The PDK used here is IHP SG13G2 with a modified .lib file: the timing, capacitance and power values were changed, while the .lef, .gds and wire RC files are unchanged. All results below are for the modified .lib, and differ from what the original PDK gives.

`src/rtl/adc_sample_sequencer.sv`:
```
// Drives the dual-AD7264 SPI connector in place of NIOS: periodic trigger, serializer load, ss framing, result capture.
// sample_valid pulses one cycle after CAPTURE; no backpressure, a trigger while busy is dropped and flagged as overrun.
module adc_sample_sequencer #(
   parameter int PERIOD       = 400,
   parameter int SS_GAP       = 4,
   parameter int LOAD_TIMEOUT = 16,
   parameter int XFER_TIMEOUT = 48,
   parameter bit SPI_CPOL     = 1'b1,
   parameter bit SPI_CPHA     = 1'b0
) (
   input  logic        clk,
   input  logic        resetn,
   input  logic        enable,
   input  logic [15:0] cfg_word,
   output logic        CPOL,
   output logic        CPHA,
   output logic        ss,
   output logic        masterSaysLoad1,
   output logic        masterSaysLoad2,
   output logic [15:0] dataOutOfMaster1,
   output logic [15:0] dataOutOfMaster2,
   input  logic        loadedData1,
   input  logic        loadedData2,
   input  logic        finishedCycling,
   input  logic [13:0] dataIntoMaster1A,
   input  logic [13:0] dataIntoMaster1B,
   input  logic [13:0] dataIntoMaster2A,
   input  logic [13:0] dataIntoMaster2B,
   output logic [13:0] sample1A,
   output logic [13:0] sample1B,
   output logic [13:0] sample2A,
   output logic [13:0] sample2B,
   output logic        sample_valid,
   output logic        overrun,
   output logic        timeout_err,
   output logic        busy,
   input  logic        clear_status
);

   localparam int PW = (PERIOD > 1) ? $clog2(PERIOD) : 1;
   localparam int GW = (SS_GAP > 1) ? $clog2(SS_GAP) : 1;

   typedef enum logic [2:0] {IDLE, LOAD, XFER, CAPTURE, GAP} state_t;

   state_t         state;
   logic [PW-1:0]  periodCnt;
   logic [7:0]     timeoutCnt;
   logic [7:0]     timeoutNext;
   logic [GW-1:0]  gapCnt;

   logic trigger;
   logic loadedBoth;
   logic loadExpired;
   logic xferExpired;
   logic overrunSet;
   logic timeoutSet;

   assign CPOL = SPI_CPOL;
   assign CPHA = SPI_CPHA;

   assign trigger     = enable && (periodCnt == PW'(PERIOD - 1));
   assign loadedBoth  = loadedData1 && loadedData2;
   assign loadExpired = (timeoutCnt >= 8'(LOAD_TIMEOUT - 1));
   assign xferExpired = (timeoutCnt >= 8'(XFER_TIMEOUT - 1));
   assign timeoutNext = (timeoutCnt == 8'hFF) ? timeoutCnt : timeoutCnt + 8'd1;

   // Completion wins over an expiring timeout in the same cycle.
   assign overrunSet = trigger && (state != IDLE);
   assign timeoutSet = ((state == LOAD) && !loadedBoth && loadExpired) ||
                       ((state == XFER) && !finishedCycling && xferExpired);

   always_ff @(posedge clk or negedge resetn) begin
      if (!resetn) begin
         periodCnt <= '0;
      end else if (!enable) begin
         periodCnt <= '0;
      end else if (periodCnt == PW'(PERIOD - 1)) begin
         periodCnt <= '0;
      end else begin
         periodCnt <= periodCnt + PW'(1);
      end
   end

   always_ff @(posedge clk or negedge resetn) begin
      if (!resetn) begin
         state            <= IDLE;
         ss               <= 1'b1;
         masterSaysLoad1  <= 1'b0;
         masterSaysLoad2  <= 1'b0;
         dataOutOfMaster1 <= '0;
         dataOutOfMaster2 <= '0;
         sample1A         <= '0;
         sample1B         <= '0;
         sample2A         <= '0;
         sample2B         <= '0;
         sample_valid     <= 1'b0;
         busy             <= 1'b0;
         timeoutCnt       <= '0;
         gapCnt           <= '0;
      end else begin
         sample_valid <= 1'b0;
         case (state)
            IDLE: begin
               if (trigger) begin
                  dataOutOfMaster1 <= cfg_word;
                  dataOutOfMaster2 <= cfg_word;
                  masterSaysLoad1  <= 1'b1;
                  masterSaysLoad2  <= 1'b1;
                  timeoutCnt       <= '0;
                  busy             <= 1'b1;
                  state            <= LOAD;
               end
            end
            LOAD: begin
               timeoutCnt <= timeoutNext;
               if (loadedBoth) begin
                  masterSaysLoad1 <= 1'b0;
                  masterSaysLoad2 <= 1'b0;
                  ss              <= 1'b0;
                  timeoutCnt      <= '0;
                  state           <= XFER;
               end else if (loadExpired) begin
                  masterSaysLoad1 <= 1'b0;
                  masterSaysLoad2 <= 1'b0;
                  gapCnt          <= '0;
                  state           <= GAP;
               end
            end
            XFER: begin
               timeoutCnt <= timeoutNext;
               if (finishedCycling) begin
                  state <= CAPTURE;
               end else if (xferExpired) begin
                  ss     <= 1'b1;
                  gapCnt <= '0;
                  state  <= GAP;
               end
            end
            CAPTURE: begin
               // ss is still low here so the connector holds its terminal count and the data is stable.
               sample1A     <= dataIntoMaster1A;
               sample1B     <= dataIntoMaster1B;
               sample2A     <= dataIntoMaster2A;
               sample2B     <= dataIntoMaster2B;
               sample_valid <= 1'b1;
               ss           <= 1'b1;
               gapCnt       <= '0;
               state        <= GAP;
            end
            GAP: begin
               if (gapCnt == GW'(SS_GAP - 1)) begin
                  busy  <= 1'b0;
                  state <= IDLE;
               end else begin
                  gapCnt <= gapCnt + GW'(1);
               end
            end
            default: begin
               ss              <= 1'b1;
               masterSaysLoad1 <= 1'b0;
               masterSaysLoad2 <= 1'b0;
               busy            <= 1'b0;
               state           <= IDLE;
            end
         endcase
      end
   end

   // A set in the same cycle as clear_status wins.
   always_ff @(posedge clk or negedge resetn) begin
      if (!resetn) begin
         overrun     <= 1'b0;
         timeout_err <= 1'b0;
      end else begin
         if (overrunSet) begin
            overrun <= 1'b1;
         end else if (clear_status) begin
            overrun <= 1'b0;
         end
         if (timeoutSet) begin
            timeout_err <= 1'b1;
         end else if (clear_status) begin
            timeout_err <= 1'b0;
         end
      end
   end

endmodule
```
`config.mk`:
```
export PLATFORM = ihp-sg13g2
export DESIGN_NAME = adc_sample_sequencer
export DESIGN_NICKNAME = d
export VERILOG_FILES = /design/src/rtl/adc_sample_sequencer.sv
export SDC_FILE = /design/constraint.sdc
export NUM_CORES = 1
export LEC_CHECK = 0
export ABC_AREA = 1
export BUFFER_PORTS_ARGS = -buffer_cell sg13g2_buf_4
export CORE_MARGIN = 18
export CORE_UTILIZATION = 30
export CTS_CLUSTER_DIAMETER = 80
export DETAILED_ROUTE_END_ITERATION = 8
export LIB_FILES = /design/modified/sg13g2_stdcell_typ_1p20V_25C.lib
export PLACE_DENSITY = 0.55
export SLEW_MARGIN = 5
export SYNTH_ARGS = -nofsm -noshare
export SYNTH_HDL_FRONTEND = slang
export SYNTH_SLANG_ARGS = --single-unit
```
`constraint.sdc`:
```
create_clock -name clk -period 1.6 [get_ports clk]
set_input_delay 0.16 -clock clk [delete_from_list [all_inputs] [get_ports clk]]
set_output_delay 0.16 -clock clk [all_outputs]
set_load 0.1 [all_outputs]
```
`ihp-sg13g2_excerpts/config.mk`:
```
# Excerpt of ihp-sg13g2/config.mk
# The design's config.mk overrides what is set with ?=.
export DONT_USE_CELLS += \
sg13g2_lgcp_1 \
sg13g2_sighold \
sg13g2_slgcp_1 \
sg13g2_dfrbp_2
export MIN_ROUTING_LAYER    ?= Metal2
export MAX_ROUTING_LAYER    ?= Metal5
```
`ihp-sg13g2_excerpts/tech.lef`:
```
# Excerpt of ihp-sg13g2/lef/sg13g2_tech.lef
LAYER Metal1
  TYPE ROUTING ;
  DIRECTION HORIZONTAL ;
  PITCH 0.42 ;
  WIDTH 0.16 ;
END Metal1
LAYER Metal2
  TYPE ROUTING ;
  DIRECTION VERTICAL ;
  PITCH 0.48 ;
  WIDTH 0.20 ;
END Metal2
LAYER Metal3
  TYPE ROUTING ;
  DIRECTION HORIZONTAL ;
  PITCH 0.42 ;
  WIDTH 0.20 ;
END Metal3
LAYER Metal4
  TYPE ROUTING ;
  DIRECTION VERTICAL ;
  PITCH 0.48 ;
  WIDTH 0.20 ;
END Metal4
LAYER Metal5
  TYPE ROUTING ;
  DIRECTION HORIZONTAL ;
  PITCH 0.42 ;
  WIDTH 0.20 ;
END Metal5
# Excerpt of ihp-sg13g2/lef/sg13g2_stdcell.lef
SITE CoreSite
  CLASS CORE ;
  SIZE 0.48 BY 3.78 ;
END CoreSite
```
`ihp-sg13g2_excerpts/setRC.tcl`:
```
# Excerpt of ihp-sg13g2/setRC.tcl
# kohm/um and pF/um, for estimates until the routed wires are extracted.
set_layer_rc -layer Metal2 -resistance 2.53519E-03 -capacitance 1.69121E-04
set_layer_rc -layer Metal3 -resistance 1.54329E-03 -capacitance 1.82832E-04
set_layer_rc -layer Metal4 -resistance 6.31424E-04 -capacitance 1.66454E-04
set_layer_rc -layer Metal5 -resistance 6.84051E-04 -capacitance 8.57431E-05
set_wire_rc -signal -resistance 2.07259E-03 -capacitance 1.73072E-04
set_wire_rc -clock -resistance 2.48603E-03 -capacitance 1.44812E-04
```
`ihp-sg13g2_excerpts/modified/cells.lib`:
```
/* modified .lib: these are not the original PDK's values */
/* Excerpt of the modified library that the flow read. Cells: for some kinds of gate, the type with
   the most total area after synthesis (run 1). It also covers part of the worst setup path after
   synthesis (run 1). Delay tables are given for some arcs of that path, cut to the rows and columns
   near its slews and loads. Further tables are examples, with their first few index points only.
   Other cells, attributes and tables are omitted. */
/* /design/modified/sg13g2_stdcell_typ_1p20V_25C.lib (modified) */
library (sg13g2_stdcell_typ_1p20V_25C) {
  delay_model : table_lookup;
  capacitive_load_unit (1,pf);
  leakage_power_unit : "1pW";
  time_unit : "1ns";
  voltage_unit : "1V";
  input_threshold_pct_fall : 50;
  input_threshold_pct_rise : 50;
  nom_voltage : 1.2;
  output_threshold_pct_fall : 50;
  output_threshold_pct_rise : 50;
  slew_lower_threshold_pct_fall : 20;
  slew_lower_threshold_pct_rise : 20;
  slew_upper_threshold_pct_fall : 80;
  slew_upper_threshold_pct_rise : 80;
  power_lut_template (POWER_7x7ds1) {
    variable_1 : input_transition_time;
    variable_2 : total_output_net_capacitance;
  }
  lu_table_template (TIMING_DELAY_7x7ds1) {
    variable_1 : input_net_transition;
    variable_2 : total_output_net_capacitance;
  }
  power_lut_template (passive_POWER_7x1ds1) {
    variable_1 : input_transition_time;
  }
  cell (sg13g2_a21oi_1) {
    area : 9.072;
    cell_leakage_power : 77.8444;
    pin (Y) {
      direction : "output";
      function : "!((A1*A2)+B1)";
      timing () {
        related_pin : "A1";
        timing_sense : negative_unate;
        timing_type : combinational;
        cell_rise (TIMING_DELAY_7x7ds1) {
          index_1 ("0.0186, 0.0966, 0.174");
          index_2 ("0.001, 0.0234");
          values ( \
            "0.0567613, 0.216231", \
            "0.0879038, 0.255506", \
            "0.104951, 0.288527" \
          );
        }
      }
    }
    pin (A1) {
      direction : "input";
      capacitance : 0.00328517;
      rise_capacitance : 0.00325465;
      fall_capacitance : 0.00331569;
    }
    pin (A2) {
      direction : "input";
      capacitance : 0.00332394;
      rise_capacitance : 0.00337444;
      fall_capacitance : 0.00327344;
    }
    pin (B1) {
      direction : "input";
      capacitance : 0.00313734;
      rise_capacitance : 0.00321419;
      fall_capacitance : 0.00306049;
    }
  }
  cell (sg13g2_and2_1) {
    area : 9.072;
    cell_leakage_power : 105.96;
    pin (X) {
      direction : "output";
      function : "(A*B)";
      timing () {
        related_pin : "A";
        timing_sense : positive_unate;
        timing_type : combinational;
        cell_rise (TIMING_DELAY_7x7ds1) {
          index_1 ("0.0186, 0.0966, 0.174");
          index_2 ("0.001, 0.0234");
          values ( \
            "0.0735902, 0.149941", \
            "0.109321, 0.186752", \
            "0.132768, 0.211116" \
          );
        }
      }
    }
    pin (A) {
      direction : "input";
      capacitance : 0.00213575;
      rise_capacitance : 0.00213727;
      fall_capacitance : 0.00213422;
    }
    pin (B) {
      direction : "input";
      capacitance : 0.00213034;
      rise_capacitance : 0.00217518;
      fall_capacitance : 0.0020855;
    }
  }
  cell (sg13g2_buf_1) {
    area : 7.2576;
    cell_leakage_power : 91.5631;
    pin (X) {
      direction : "output";
      function : "A";
      timing () {
        related_pin : "A";
        timing_sense : positive_unate;
        timing_type : combinational;
        cell_rise (TIMING_DELAY_7x7ds1) {
          index_1 ("0.3294, 0.6408");
          index_2 ("0.0648, 0.108");
          values ( \
            "0.59428, 0.81874", \
            "0.680001, 0.903627" \
          );
        }
      }
    }
    pin (A) {
      direction : "input";
      capacitance : 0.00194652;
      rise_capacitance : 0.00197175;
      fall_capacitance : 0.00192128;
    }
  }
  cell (sg13g2_dfrbpq_1) {
    area : 48.9888;
    cell_leakage_power : 510.516;
    pin (Q) {
      direction : "output";
      function : "IQ";
      timing () {
        related_pin : "CLK";
        timing_sense : non_unate;
        timing_type : rising_edge;
        cell_rise (TIMING_DELAY_7x7ds1) {
          index_1 ("0.0186, 0.0966, 0.174");
          index_2 ("0.039, 0.0648, 0.108, 0.18");
          values ( \
            "0.270169, 0.343477, 0.46541, 0.66857", \
            "0.309197, 0.382139, 0.504152, 0.707442", \
            "0.335244, 0.408175, 0.530151, 0.733361" \
          );
        }
      }
    }
    pin (CLK) {
      direction : "input";
      capacitance : 0.00229883;
      rise_capacitance : 0.00246456;
      fall_capacitance : 0.00210549;
      internal_power () {
        rise_power (passive_POWER_7x1ds1) {
          index_1 ("0.0186, 0.0966");
          values ( \
            "0.00706995, 0.00682272" \
          );
        }
      }
    }
    pin (D) {
      direction : "input";
      capacitance : 0.00117828;
      rise_capacitance : 0.00116991;
      fall_capacitance : 0.00118667;
    }
    pin (RESET_B) {
      direction : "input";
      capacitance : 0.00422193;
      rise_capacitance : 0.00423017;
      fall_capacitance : 0.00421506;
    }
    ff (IQ,IQN) {
      clear : "RESET_B'";
      clocked_on : "CLK";
      next_state : "D";
    }
  }
  cell (sg13g2_inv_1) {
    area : 5.4432;
    cell_leakage_power : 52.2927;
    pin (Y) {
      direction : "output";
      function : "!(A)";
      timing () {
        related_pin : "A";
        timing_sense : negative_unate;
        timing_type : combinational;
        cell_rise (TIMING_DELAY_7x7ds1) {
          index_1 ("0.0186, 0.0966, 0.174");
          index_2 ("0.001, 0.0234, 0.039");
          values ( \
            "0.0226212, 0.0933866, 0.140951", \
            "0.0438167, 0.140117, 0.189576", \
            "0.0544052, 0.177133, 0.232361" \
          );
        }
      }
    }
    pin (A) {
      direction : "input";
      capacitance : 0.00226529;
      rise_capacitance : 0.00230617;
      fall_capacitance : 0.00222441;
    }
  }
  cell (sg13g2_mux2_1) {
    area : 18.144;
    cell_leakage_power : 165.047;
    pin (X) {
      direction : "output";
      function : "(!S*A0)+(S*A1)";
      timing () {
        related_pin : "A0";
        timing_sense : positive_unate;
        timing_type : combinational;
        cell_rise (TIMING_DELAY_7x7ds1) {
          index_1 ("0.0186, 0.0966, 0.174");
          index_2 ("0.001, 0.0234");
          values ( \
            "0.0793178, 0.150218", \
            "0.114972, 0.186207", \
            "0.139235, 0.211366" \
          );
        }
      }
      internal_power () {
        related_pin : "S";
        rise_power (POWER_7x7ds1) {
          index_1 ("0.0186, 0.0966, 0.174");
          index_2 ("0.001, 0.0234");
          values ( \
            "0.00671681, 0.00699845", \
            "0.00664922, 0.00691658", \
            "0.00662613, 0.0068411" \
          );
        }
      }
    }
    pin (A0) {
      direction : "input";
      capacitance : 0.00228005;
      rise_capacitance : 0.00231487;
      fall_capacitance : 0.00224523;
    }
    pin (A1) {
      direction : "input";
      capacitance : 0.00236538;
      rise_capacitance : 0.00240006;
      fall_capacitance : 0.0023307;
    }
    pin (S) {
      direction : "input";
      capacitance : 0.00414125;
      rise_capacitance : 0.0041792;
      fall_capacitance : 0.0041033;
    }
  }
  cell (sg13g2_nand2_2) {
    area : 10.8864;
    cell_leakage_power : 158.989;
    pin (Y) {
      direction : "output";
      function : "!(A*B)";
      timing () {
        related_pin : "A";
        timing_sense : negative_unate;
        timing_type : combinational;
        cell_rise (TIMING_DELAY_7x7ds1) {
          index_1 ("0.0186, 0.0966, 0.174");
          index_2 ("0.001, 0.0468");
          values ( \
            "0.037414, 0.158648", \
            "0.0713186, 0.236714", \
            "0.0877006, 0.298222" \
          );
        }
      }
    }
    pin (A) {
      direction : "input";
      capacitance : 0.00464104;
      rise_capacitance : 0.0047179;
      fall_capacitance : 0.00456419;
    }
    pin (B) {
      direction : "input";
      capacitance : 0.0047419;
      rise_capacitance : 0.00494042;
      fall_capacitance : 0.00454338;
    }
  }
  cell (sg13g2_nor2_1) {
    area : 7.2576;
    cell_leakage_power : 108.63;
    pin (Y) {
      direction : "output";
      function : "!(A+B)";
      timing () {
        related_pin : "A";
        timing_sense : negative_unate;
        timing_type : combinational;
        cell_rise (TIMING_DELAY_7x7ds1) {
          index_1 ("0.0186, 0.0966, 0.174");
          index_2 ("0.001, 0.0234");
          values ( \
            "0.0457232, 0.18848", \
            "0.0715156, 0.222404", \
            "0.0855301, 0.252004" \
          );
        }
      }
      internal_power () {
        related_pin : "B";
        rise_power (POWER_7x7ds1) {
          index_1 ("0.0186, 0.0966, 0.174");
          index_2 ("0.001, 0.0234, 0.039");
          values ( \
            "0.00249055, 0.00295639, 0.00295918", \
            "0.00239755, 0.00267397, 0.00271358", \
            "0.00256935, 0.00264931, 0.00267054" \
          );
        }
      }
    }
    pin (A) {
      direction : "input";
      capacitance : 0.00234132;
      rise_capacitance : 0.00231938;
      fall_capacitance : 0.00236327;
    }
    pin (B) {
      direction : "input";
      capacitance : 0.00224768;
      rise_capacitance : 0.00230443;
      fall_capacitance : 0.00219091;
    }
  }
  cell (sg13g2_tiehi) {
    area : 7.2576;
    cell_leakage_power : 70.8406;
    pin (L_HI) {
      direction : "output";
      function : "1";
    }
  }
  cell (sg13g2_xnor2_1) {
    area : 14.5152;
    cell_leakage_power : 149.971;
    pin (Y) {
      direction : "output";
      function : "!(A^B)";
      timing () {
        related_pin : "A";
        timing_sense : non_unate;
        timing_type : combinational;
        cell_rise (TIMING_DELAY_7x7ds1) {
          index_1 ("0.0186, 0.0966");
          index_2 ("0.001, 0.0234, 0.039");
          values ( \
            "0.097369, 0.333683, 0.494661", \
            "0.146669, 0.391264, 0.552893" \
          );
        }
      }
    }
    pin (A) {
      direction : "input";
      capacitance : 0.00460987;
      rise_capacitance : 0.00463708;
      fall_capacitance : 0.00458265;
    }
    pin (B) {
      direction : "input";
      capacitance : 0.00417241;
      rise_capacitance : 0.00418988;
      fall_capacitance : 0.00415495;
    }
  }
}
```
The following results are with the modified .lib, not the original.
# Word level (Yosys, flattened, before mapping)
# Cells that the tools add are included.
# op_classes
reduce_logical,26
addsub,3
mux,33
n_bitwise,3
order_cmp,2
n_eq_ne,17
# op_table
cell,count
2-to-1 mux 8 bit,3
case mux 8 bit (3 select lines),1
2-to-1 mux 3 bit,6
2-to-1 mux 9 bit,2
"!= test 2 bit, second input constant",8
case mux 3 bit (5 select lines),1
2-to-1 mux 1 bit,11
2-to-1 mux 2 bit,5
"adder 9 x 1 -> 9 bit, second input constant",1
"== test 9 bit, second input constant",1
case mux 1 bit (3 select lines),3
"adder 8 x 1 -> 8 bit, second input constant",1
"== test 8 bit, second input constant",1
">= comparator 8 x 4 -> 1 bit, second input constant",1
">= comparator 8 x 6 -> 1 bit, second input constant",1
case mux 2 bit (4 select lines),1
AND reduction 4 bit,2
logical AND 1 bit,7
"== test 3 x 2 -> 1 bit, second input constant",2
"!= test 3 bit, second input constant",2
AND reduction 3 bit,2
AND reduction 6 bit,1
nonzero test 3 bit,2
OR reduction 3 bit,2
other kinds (12),17
# word_totals
regBits,100
input_bits,79
elab_cells,99
output_inout_bits,97

# Longest topological paths before layout
# Gate-level depths: netlist (run 1).
# logic_depth
word_depth,6
ltp_mapped,15
mapped_depth_nobuf,15

# Worst setup path after synthesis (run 1)
# OpenSTA, ideal clock, no wires.
# synth_timing
kind,reg2out
startpoint,register dataOutOfMaster2[10]
endpoint,output port dataOutOfMaster2[10]
arrival_time_ps,1252
stages_incl_launch_ff,2
slack_ps,188
n_path_buf,1
path_cell_list,dfrbpq_1 > buf_1
# synth_lines
element,line,rtl
start: declaration,21,"output logic [15:0] dataOutOfMaster2,"
start signal: assignment,106,dataOutOfMaster2 <= cfg_word;
# No word-level cell between the ends.

# Worst setup path after layout (run 1)
# layout_timing
startpoint,input port enable
endpoint,register dataOutOfMaster2[10]
# layout_between
elab_chain_cells,2
# layout_lines
element,line,rtl
start: declaration,13,"input logic enable,"
logical AND 1 bit,61,assign trigger = enable && (periodCnt == PW'(PERIOD - 1));
AND reduction 2 bit (no line),--,
# Every way passes these cells.
# A chain may end at the register's enable or synchronous reset.

# Cells and area after synthesis (run 1), for the excerpt's cell types
# synth_cells_by_type
cell,count,total_area_um2
dfrbpq_1,100,4898.9
mux2_1,65,1179.4
nor2_1,91,660.4
inv_1,56,304.8
buf_1,21,152.4
a21oi_1,6,54.4
nand2_2,2,21.8
xnor2_1,1,14.5
and2_1,1,9.1
tiehi,1,7.3
other types (14),57,736.6
all cells,401,8039.5

# Slew, load and delay along the worst setup path after synthesis (run 1)
# OpenSTA, ideal clock, no wires.
# synth_path_start
kind,reg2out
launch_clock_arrival_ns,0.0000
# synth_arcs
cell,pins,edges,input_slew_ns,fanout,load_pF,arc_delay_ns
dfrbpq_1,CLK to Q,rise to rise,0.0000,3,0.1043,0.4457
buf_1,A to X,rise to rise,0.4359,1,0.1000,0.8063
# synth_capture
arrival_time_ns,1.2520
required_time_ns,1.4400
slack_ns,0.1880

The following results are with the modified .lib, not the original.
==> results of run 1 <==
[worst paths after layout]
kind | endpoint
max | dataOutOfMaster2[10]
min | state[1]
max reg2reg | dataOutOfMaster2[10]
min reg2reg | periodCnt[0]
max in group asynchronous | sample1B[9]
min in group asynchronous | dataOutOfMaster2[14]
[metal layers]
| layer | up-vias | routed length (µm) | global-route usage [%] |
|---|---|---|---|
| Metal5 | - | 0 | 0 |
| Metal4 | 0 | 127 | 0 |
| Metal3 | 24 | 8659 | 10.67 |
| Metal2 | 1589 | 9934 | 15.00 |
| Metal1 | 1916 | - | - |
[final cells by class]
| type | instances | area, µm² |
|---|---|---|
| Clock buffer | 17 | 749.3 |
| Clock inverter | 12 | 65.32 |
| Fill cell | 1434 | 13880 |
| Inverter | 58 | 319.3 |
| Multi-Input combinational cell | 214 | 2500 |
| Sequential cell | 100 | 4899 |
| Tie cell | 2 | 14.52 |
| Timing Repair Buffer | 287 | 4097 |
[synthesized netlist by cell type, types with 2 or more instances]
| cell | instances |
|---|---|
| nor3_2 | 4 |
| a21oi_1 | 6 |
| a22oi_1 | 2 |
| inv_1 | 56 |
| nand2_2 | 2 |
| buf_1 | 21 |
| nor4_1 | 3 |
| nor2_1 | 91 |
| buf_8 | 4 |
| mux2_1 | 65 |
| nor3_1 | 18 |
| inv_2 | 2 |
| nand2_1 | 2 |
| dfrbpq_1 | 100 |
| mux2_2 | 7 |
| nor2b_1 | 10 |
[state kept, by name, indices dropped and copies added (netlist names), 2 cells and up]
register and count:
sample2A 14, periodCnt 9, gapCnt 2, dataOutOfMaster2 16
timeoutCnt 8, sample1B 14, state 3, sample2B 14
sample1A 14
[kinds of logic (layout without fill, tap and decap cells)]
kind of cell,Yosys count,in the layout
simple gates,133,133
flops,100,100
buf+inv,85,374
mux,72,72
compound gates,8,8
other cells,2,2
xor+xnor,1,1
[per-stage QoR]
step / util [%] / hold WS, ns / power (mW) / instances / area (µm²)
finish: 47.67 / 0.05190 / 9.902 / 690 / 12640
global route: 47.67 / 0.04847 / 10.32 / 690 / 12640
CTS: 47.51 / 0.01787 / 9.980 / 690 / 12600
detailed placement: 39.76 / 0.2747 / 7.605 / 585 / 10550
global placement: 39.76 / 0.2682 / 7.605 / 585 / 10550
floorplan: - / 0.2548 / 6.299 / 401 / 8040
[worst reg2reg max path: stages (launching register included)]
cell	delay (ns)
dfrbpq_1	0.20
nor3_1	0.15
nand2_2	0.15
nor3_2	0.13
and2_1	0.27
buf_4	0.35
mux2_1	0.18
[where the power goes]
part           total (mW)  switching, mW  internal (mW)
registers            3.13          0.275           2.86
clock network        2.22          0.668           1.55
logic                4.55           3.13           1.42
total                9.90           4.07           5.83
[repair_timing]
item	4_1_cts	5_1_grt
resized for setup	0	9
setup endpoints to repair	0	78
hold buffers	76	0
hold endpoints to repair	87	0
==> reports/qor.yml, run 1 <==
rrSetupSlack_ns: 0.07
antenna_found_initial: 0
layout_common_cells: "180 x buf_4, 100 x dfrbpq_1, 91 x nor2_1, 76 x dlygate4sd3_1, 68 x inv_1"
status: "finished with violations"
synth-compound-area-share_pct: 0.9469
die_area_mm2: 0.03988
wl_um: 18720
min_path_type: "input pin to register"
maxSlewViolCount: 0
peakVddDrop_mv: 9.252
syn_avg_cell_area_um2: 20.05
die_h_um: 199.7
pre_cts_ws_ns: 0.05405
layout_commonest_cell: "buf_4"
crit_path_max_incr_delay_ns: 0.66
crit_cells: 7
tightest_slew_ns: 0.2996
grt_usage_pct: 6.307
synth_seq_cells: 100
nNetsFinal: 759
num_antenna_cells: 0
cts_setup_buffers: 0
cp_cell_sequence: "dlygate4sd3_1 > buf_4 > inv_2 > nor3_2 > and2_1 > buf_4 > mux2_1"
drive_gt1_share_pct: 32.46
num_vias: 3529
htreeDepth: 4
cts.path.max_buffers: 2
rsz0062_at_grt: "yes"
min_from: "loadedData1"
hold_depth: 7
fp-row-count: 43
port_buffers: 173
cts_tree: "done"
drv_cap: 0
critPathSlowestCell: "dlygate4sd3_1"
ant_nets: 0
clock_sinks: 100
skew_ns: 0.003109
fin_crit_ns: 1.569
critPathLaunch: "enable"
synth_top_area_share_pct: 60.93
synthMuxAreaShare_pct: 16.41
powerDensity_mw_per_mm2: 783.1
p_leak_nw: 1153
drt_first_iter_violations: 100
critical_path_required_ns: 2.06
synthSimpleGateAreaFrac_pct: 13.56
ioPinCount: 176
endpoint_kind: "register"
synthCells: 401
core_mm2: 0.02653
viasPerCell: 5.114
fp.dieW_um: 199.7
synth_comb_area_leader: "multiplexers"
cts_buffers: 17
drv_fanout: 1
cts-root-buf: "buf_8"
cp_top_family: "buffers and inverters"
syn_area_mm2: 0.008040
synth_cell_types: 24
cp_common_cell: "buf_4"
gp_congestion: 0.5540
hold_violations: 0
start_util_pct: 30.31
violations: "max-fanout violations"
yosys.area.top_type: "dfrbpq_1"
yosysSeqAreaShare_pct: 60.93
grt_first_pass_wirelength_um: 27880
critPathBufInv: 4
fmax_mhz: 637.3
path_clk_slew_ns: 0.06
grt_max_degree: 17
synthToLayoutAreaGrowth_pct: 57.28
worstReg2RegStart: "periodCnt[4]"
cp_max_fo: 8
post-route-period-util_pct: 98.07
critPathKind: "input pin to register"
n_tap_cell: 0
worstPathArrival_ns: 2.03
yosys_most_used_dff: "dfrbpq_1"
yosys_warnings: 1
clk_latency_ns: 0.57
syn-num-nets: 480
reg2reg_depth: 6
wl_per_cell_um: 27.13
drc_errors: 0
slew_headroom_pct: 88.05
drtPass1Iterations: 4
grt_pass1_vias: 3916
synth-xor-area-share_pct: 0.1805
fin_tns_setup_ns: 0
setup-violations-final: 0
start_kind: "input pin"
dp_hpwl_um: 14410
synth_area_leaders: "dfrbpq_1 61%, mux2_1 15%, nor2_1 8.2%"
setup_ws_ns: 0.03092
grt_overflow_total: 0
(Power assumes the default switching activity.)
==> run 2: changes to the inputs <==
ABC_AREA = 0   (was 1)
CTS_BUF_LIST = sg13g2_buf_8   (was not set)
The following results are with the modified .lib, not the original.
==> run 2 against run 1 <==
The run still ends with max-fanout violations unresolved. Synthesized area is 0.72% higher. Sequential share of layout area is 0.22 points lower. Clock power is 39% lower. Combinational power is 76% lower. Global-route usage is 0.42 points higher. Worst hold slack better by 0.040 ns. Via count is 9.2% higher. Utilization is 0.24 points higher. Synthesized cell count is 7.2% lower. Sequential power is 25% lower. Maximum frequency is 0.32% lower. Critical path type is now register to register.
==> reports/qor.yml, run 2 <==
min_from: "clear_status"
yosysMostFrequentCell: "dfrbpq_1"
largest_reg_flops: 16
yosys_warnings: 1
synth_cell_types: 30
core_mm2: 0.02660
maxSlewViolCount: 0
synth_comb_area_leader: "multiplexers"
synth_area_leaders: "dfrbpq_1 60%, mux2_1 16%, buf_1 3.0%"
final_cell_count_no_fill: 692
layout_commonest_cell: "buf_4"
violations: "max-fanout violations"
critPathBufInv: 1
endpoint_kind: "register"
yosys_most_used_dff: "dfrbpq_1"
cp_common_cell: "a221oi_1"
cts_tree: "done"
min_path_type: "input pin to register"
path_clk_slew_ns: 0.07
ys_top_cells_by_count: "100 x dfrbpq_1, 72 x mux2_1, 34 x buf_1"
fin_tns_setup_ns: 0
yosys.area.top_type: "dfrbpq_1"
post-route-period-util_pct: 98.38
critPathSlowestCell: "a221oi_1"
fp-row-count: 43
grt_max_degree: 17
ant_nets: 0
clock_sinks: 100
syn_avg_cell_area_um2: 21.77
hold_violations: 0
yosysSeqAreaShare_pct: 60.50
start_util_pct: 30.44
drc_errors: 0
status: "finished with violations"
gp_congestion: 0.5317
slew_headroom_pct: 87.40
wl_metal3_um: 8944
whs_ns: 0.09163
fin_crit_ns: 1.574
grt_usage_pct: 6.726
num_antenna_cells: 0
syn-num-nets: 451
drt_first_iter_violations: 203
min_to: "overrun"
fillCellCount: 1464
synth_top_area_share_pct: 60.50
grt_first_pass_wirelength_um: 30460
cts_buffers: 17
peakVddDrop_mv: 5.113
fp.dieW_um: 200.3
powerDensity_mw_per_mm2: 376.0
cp_max_fo: 3
clk_latency_ns: 0.46
skew_ns: 0.006614
synth_seq_cells: 100
power_mw: 4.793
rsz0062_at_grt: "yes"
ioPinCount: 176
die_area_mm2: 0.04012
setup-violations-final: 0
drtPass1Iterations: 4
drive_gt1_share_pct: 33.96
critical_path_required_ns: 1.93
synthMuxAreaShare_pct: 16.13
grt_overflow_total: 0
antenna_found_initial: 0
synth-compound-area-share_pct: 6.070
largest_register: "dataOutOfMaster2"
n_tap_cell: 0
start_kind: "register"
tightest_slew_ns: 0.3159
die_h_um: 200.3
post-route-util_pct: 47.91
drv_fanout: 1
wl_um: 20430
cts-root-buf: "buf_8"
nNetsFinal: 761
dp_hpwl_um: 14990
cp_cell_sequence: "nand4_1 > a221oi_1 > buf_2 > a221oi_1 > a21oi_1"
crit_path_max_incr_delay_ns: 0.37
reg2reg_to: "state[2]"
syn_area_mm2: 0.008098
hold_depth: 3
synthCells: 372
cts.path.max_buffers: 2
htreeDepth: 4
synthSimpleGateAreaFrac_pct: 11.29
num_vias: 3854
dr_wl_metal4_um: 243
critPathKind: "register to register"
placed_cells: 575
reg2reg_depth: 5
synthToLayoutAreaGrowth_pct: 57.41
rrSetupSlack_ns: 0.03
wirelength_metal2_um: 11240
synth-xor-area-share_pct: 1.255
grt_pass1_vias: 4238
wl_per_cell_um: 29.52
port_buffers: 173
viasPerCell: 5.569
cp_top_family: "compound AO/OA/AOI/OAI gates"
layout_common_cells: "173 x buf_4, 94 x dfrbpq_1, 73 x dlygate4sd3_1, 72 x mux2_1, 54 x buf_1"
worstPathArrival_ns: 1.90
fmax_mhz: 635.3
p_leak_nw: 1136
drv_cap: 0
worstReg2RegStart: "timeoutCnt[2]"
## run 2: report_power, final
part | switching, mW | internal, mW | total (mW)
Clock | 0.569 | 0.793 | 1.36
Sequential | 0.0699 | 2.27 | 2.34
Combinational | 0.605 | 0.480 | 1.09
## run 2: per-layer routing
layer	vias up	global-route usage [%]	share of wire, %
Metal1	2017	-	-
Metal2	1795	16.99	55
Metal3	42	10.56	44
Metal4	0	0.03320	1.2
Metal5	-	0	0
## run 2: how the worst max path moves through the flow
stage	start	to	slack, ns	depth (start not counted)
global route	timeoutCnt[0]	timeoutCnt[1]	-0.07	6
finish	timeoutCnt[2]	state[2]	0.03	5
CTS	timeoutCnt[3]	state[2]	0.003	5
global placement	state[1]	sample2B[10]	0.02	5
floorplan	timeoutCnt[1]	gapCnt[0]	-0.05	5
detailed placement	periodCnt[0]	timeoutCnt[4]	0.01	5
## run 2: kinds of logic (layout without fill, tap and decap cells)
| kind of cell | count (synthesis) | in the layout |
|---|---|---|
| mux | 72 | 72 |
| compound gates | 46 | 46 |
| buf+inv | 50 | 370 |
| other cells | 2 | 2 |
| flops | 100 | 100 |
| simple gates | 95 | 95 |
| xor+xnor | 7 | 7 |
## run 2: area by class of cell
type / instances / area (µm²) / area share (%)
clock inverter: 12 / 65.32 / 0.5125
multi-input combinational: 220 / 2861 / 22.45
timing repair buffer: 331 / 4440 / 34.83
inverter: 10 / 54.43 / 0.4270
clock buffer: 17 / 401.0 / 3.146
sequential: 100 / 4910 / 38.52
tie: 2 / 14.52 / 0.1139
## run 2: stage by stage
stage | setup WS [ns] | area (µm²)
floorplan | -0.05057 | 8118
global placement | 0.02054 | 10820
detailed placement | 0.01225 | 10820
CTS | 0.002664 | 12500
global route | -0.07395 | 12750
finish | 0.02594 | 12750
## run 2: worst min-delay path, cell delays in order
cell,delay [ns]
buf_4,0.14
nand2b_1,0.14
o21ai_1,0.07
## run 2: timing repair
action                                  CTS  global route
endpoints found under the hold margin    74             0
hold buffers                             74             0
gates resized for setup                   3            38
pin swaps                                 0            16
endpoints found under the setup margin    2            70
setup buffers                             0            15
==> run 3: changes to the inputs <==
BUFFER_PORTS_ARGS = -buffer_cell sg13g2_buf_2   (was -buffer_cell sg13g2_buf_4)
The following results are with the modified .lib, not the original.
==> run 3 against run 2 <==
The run still ends with max-fanout violations unresolved. Highest routed layer unchanged. Sequential share of layout area rose by 3.2 points. Maximum frequency fell by 1.5%. First-iteration DRC count fell by 35%.
==> reports/qor.yml, run 3 (synthesized netlist as in run 2, its figures left out) <==
wl_um: 20010
antenna_found_initial: 0
cts.path.max_buffers: 2
start_kind: "register"
fin_crit_ns: 1.597
comb_power_share_pct: 21.4
maxSlewViolCount: 0
fillCellCount: 1528
largest_register: "dataOutOfMaster2"
whs_ns: 0.07819
cp_top_family: "simple AND/OR/NAND/NOR gates"
viasPerCell: 5.558
grt_usage_pct: 6.504
port_buffers: 173
powerDensity_mw_per_mm2: 399.5
min_from: "clear_status"
p_sw_share_pct: 25.95
peakVddDrop_mv: 7.029
grt_overflow_total: 0
reg2reg_to: "ss"
cp_cell_sequence: "nand4_1 > a221oi_1 > buf_1 > nor4_1 > or2_1"
min_to: "overrun"
n_tap_cell: 0
hold_violations: 0
post-route-period-util_pct: 99.84
setup-violations-final: 0
internal_power_mw: 3.480
path_clk_slew_ns: 0.07
min_path_type: "input pin to register"
p_leak_nw: 1189
fp.dieW_um: 200.3
hold_depth: 3
placed_cells: 586
critPathBufInv: 1
power.share.clock_pct: 28.7
skew_ns: 0.01188
reg2reg_depth: 5
num_vias: 3846
cp_max_fo: 4
slew_headroom_pct: 82.67
clock_sinks: 100
dp_hpwl_um: 14810
crit_path_max_incr_delay_ns: 0.42
synthToLayoutAreaGrowth_pct: 45.35
critical_path_required_ns: 1.94
post-route-util_pct: 44.24
drtPass1Iterations: 4
violations: "max-fanout violations"
wl_per_cell_um: 28.91
critPathKind: "register to register"
worstPathArrival_ns: 1.94
htreeDepth: 4
rsz0062_at_grt: "yes"
power.share.sequential_pct: 49.9
nNetsFinal: 761
drv_cap: 0
critPathSlowestCell: "a221oi_1"
core_mm2: 0.02660
worstReg2RegStart: "timeoutCnt[2]"
start_util_pct: 30.44
cts_tree: "done"
fp-row-count: 43
layout_commonest_cell: "buf_2"
status: "finished with violations"
ant_nets: 0
fin_tns_setup_ns: 0
die_h_um: 200.3
tightest_slew_ns: 0.4344
grt_first_pass_wirelength_um: 29670
drc_errors: 0
gp_congestion: 0.5374
fmax_mhz: 626.0
grt_pass1_vias: 4187
cts_buffers: 17
cts-root-buf: "buf_8"
endpoint_kind: "register"
drive_gt1_share_pct: 32.23
grt_max_degree: 17
largest_reg_flops: 16
rrSetupSlack_ns: 0.003
num_antenna_cells: 0
layout_common_cells: "189 x buf_2, 95 x dfrbpq_1, 72 x mux2_1, 72 x dlygate4sd3_1, 62 x buf_1"
final_cell_count_no_fill: 692
ioPinCount: 176
die_area_mm2: 0.04012
drv_fanout: 1
drt_first_iter_violations: 131
p_switching_mw: 1.220
clk_latency_ns: 0.46
run 3: power groups by stage:
stage | registers, mW | clock network [mW] | logic, mW
6_report | 2.35 | 1.35 | 1.01
2_1_floorplan | 2.56 | 0 | 0.363
5_1_grt | 2.35 | 1.48 | 1.10
3_3_place_gp | 2.38 | 0 | 0.852
3_5_place_dp | 2.38 | 0 | 0.858
4_1_cts | 2.34 | 1.40 | 0.969
run 3: layer usage:
| layer | share of wire, % | wire, µm | track usage [%] |
|---|---|---|---|
| Metal3 | 44 | 8744 | 10.40 |
| Metal5 | 0 | 0 | 0 |
| Metal2 | 54 | 10870 | 16.21 |
| Metal4 | 2.0 | 396 | 0 |
run 3: stage by stage:
step / power (mW) / setup WS (ns) / cell area [µm²]
2_1_floorplan: 2.927 / -0.05057 / 8118
6_report: 4.702 / 0.002523 / 11770
3_3_place_gp: 3.228 / 0.008744 / 9967
3_5_place_dp: 3.241 / -0.06328 / 9967
4_1_cts: 4.709 / -0.05895 / 11630
5_1_grt: 4.935 / -0.1360 / 11770
run 3: area by class of cell:
type	instances	area, µm²	share of cell area (%)
sequential	100	4908	41.70
clock inverter	12	65.32	0.5550
tie	2	14.52	0.1233
clock buffer	17	401.0	3.407
inverter	10	54.43	0.4625
timing repair buffer	331	3484	29.60
multi-input combinational	220	2843	24.16
run 3: tightest hold or removal path, delay by kind of cell:
family / cells / cell delay (ns)
compound gates: 1 / 0.07
buf+inv: 1 / 0.11
simple gates: 1 / 0.14
run 3: worst max-delay path by stage:
stage / startpoint / endpoint / slack [ns] / cells past startpoint
final: timeoutCnt[2] / ss / 0.003 / 5
after global routing: timeoutCnt[2] / ss / -0.14 / 5
after CTS: state[1] / sample2A[3] / -0.06 / 5
after detailed placement: state[1] / sample2A[3] / -0.06 / 5
after global placement: timeoutCnt[2] / ss / 0.009 / 5
after floorplan: timeoutCnt[1] / gapCnt[0] / -0.05 / 5
run 3: what timing repair did:
action	CTS	global route
resized for setup	4	23
hold buffers	72	1
hold endpoints to repair	73	1
pin swaps	0	12
setup buffers	1	4
cloned	0	0
setup endpoints to repair	23	76
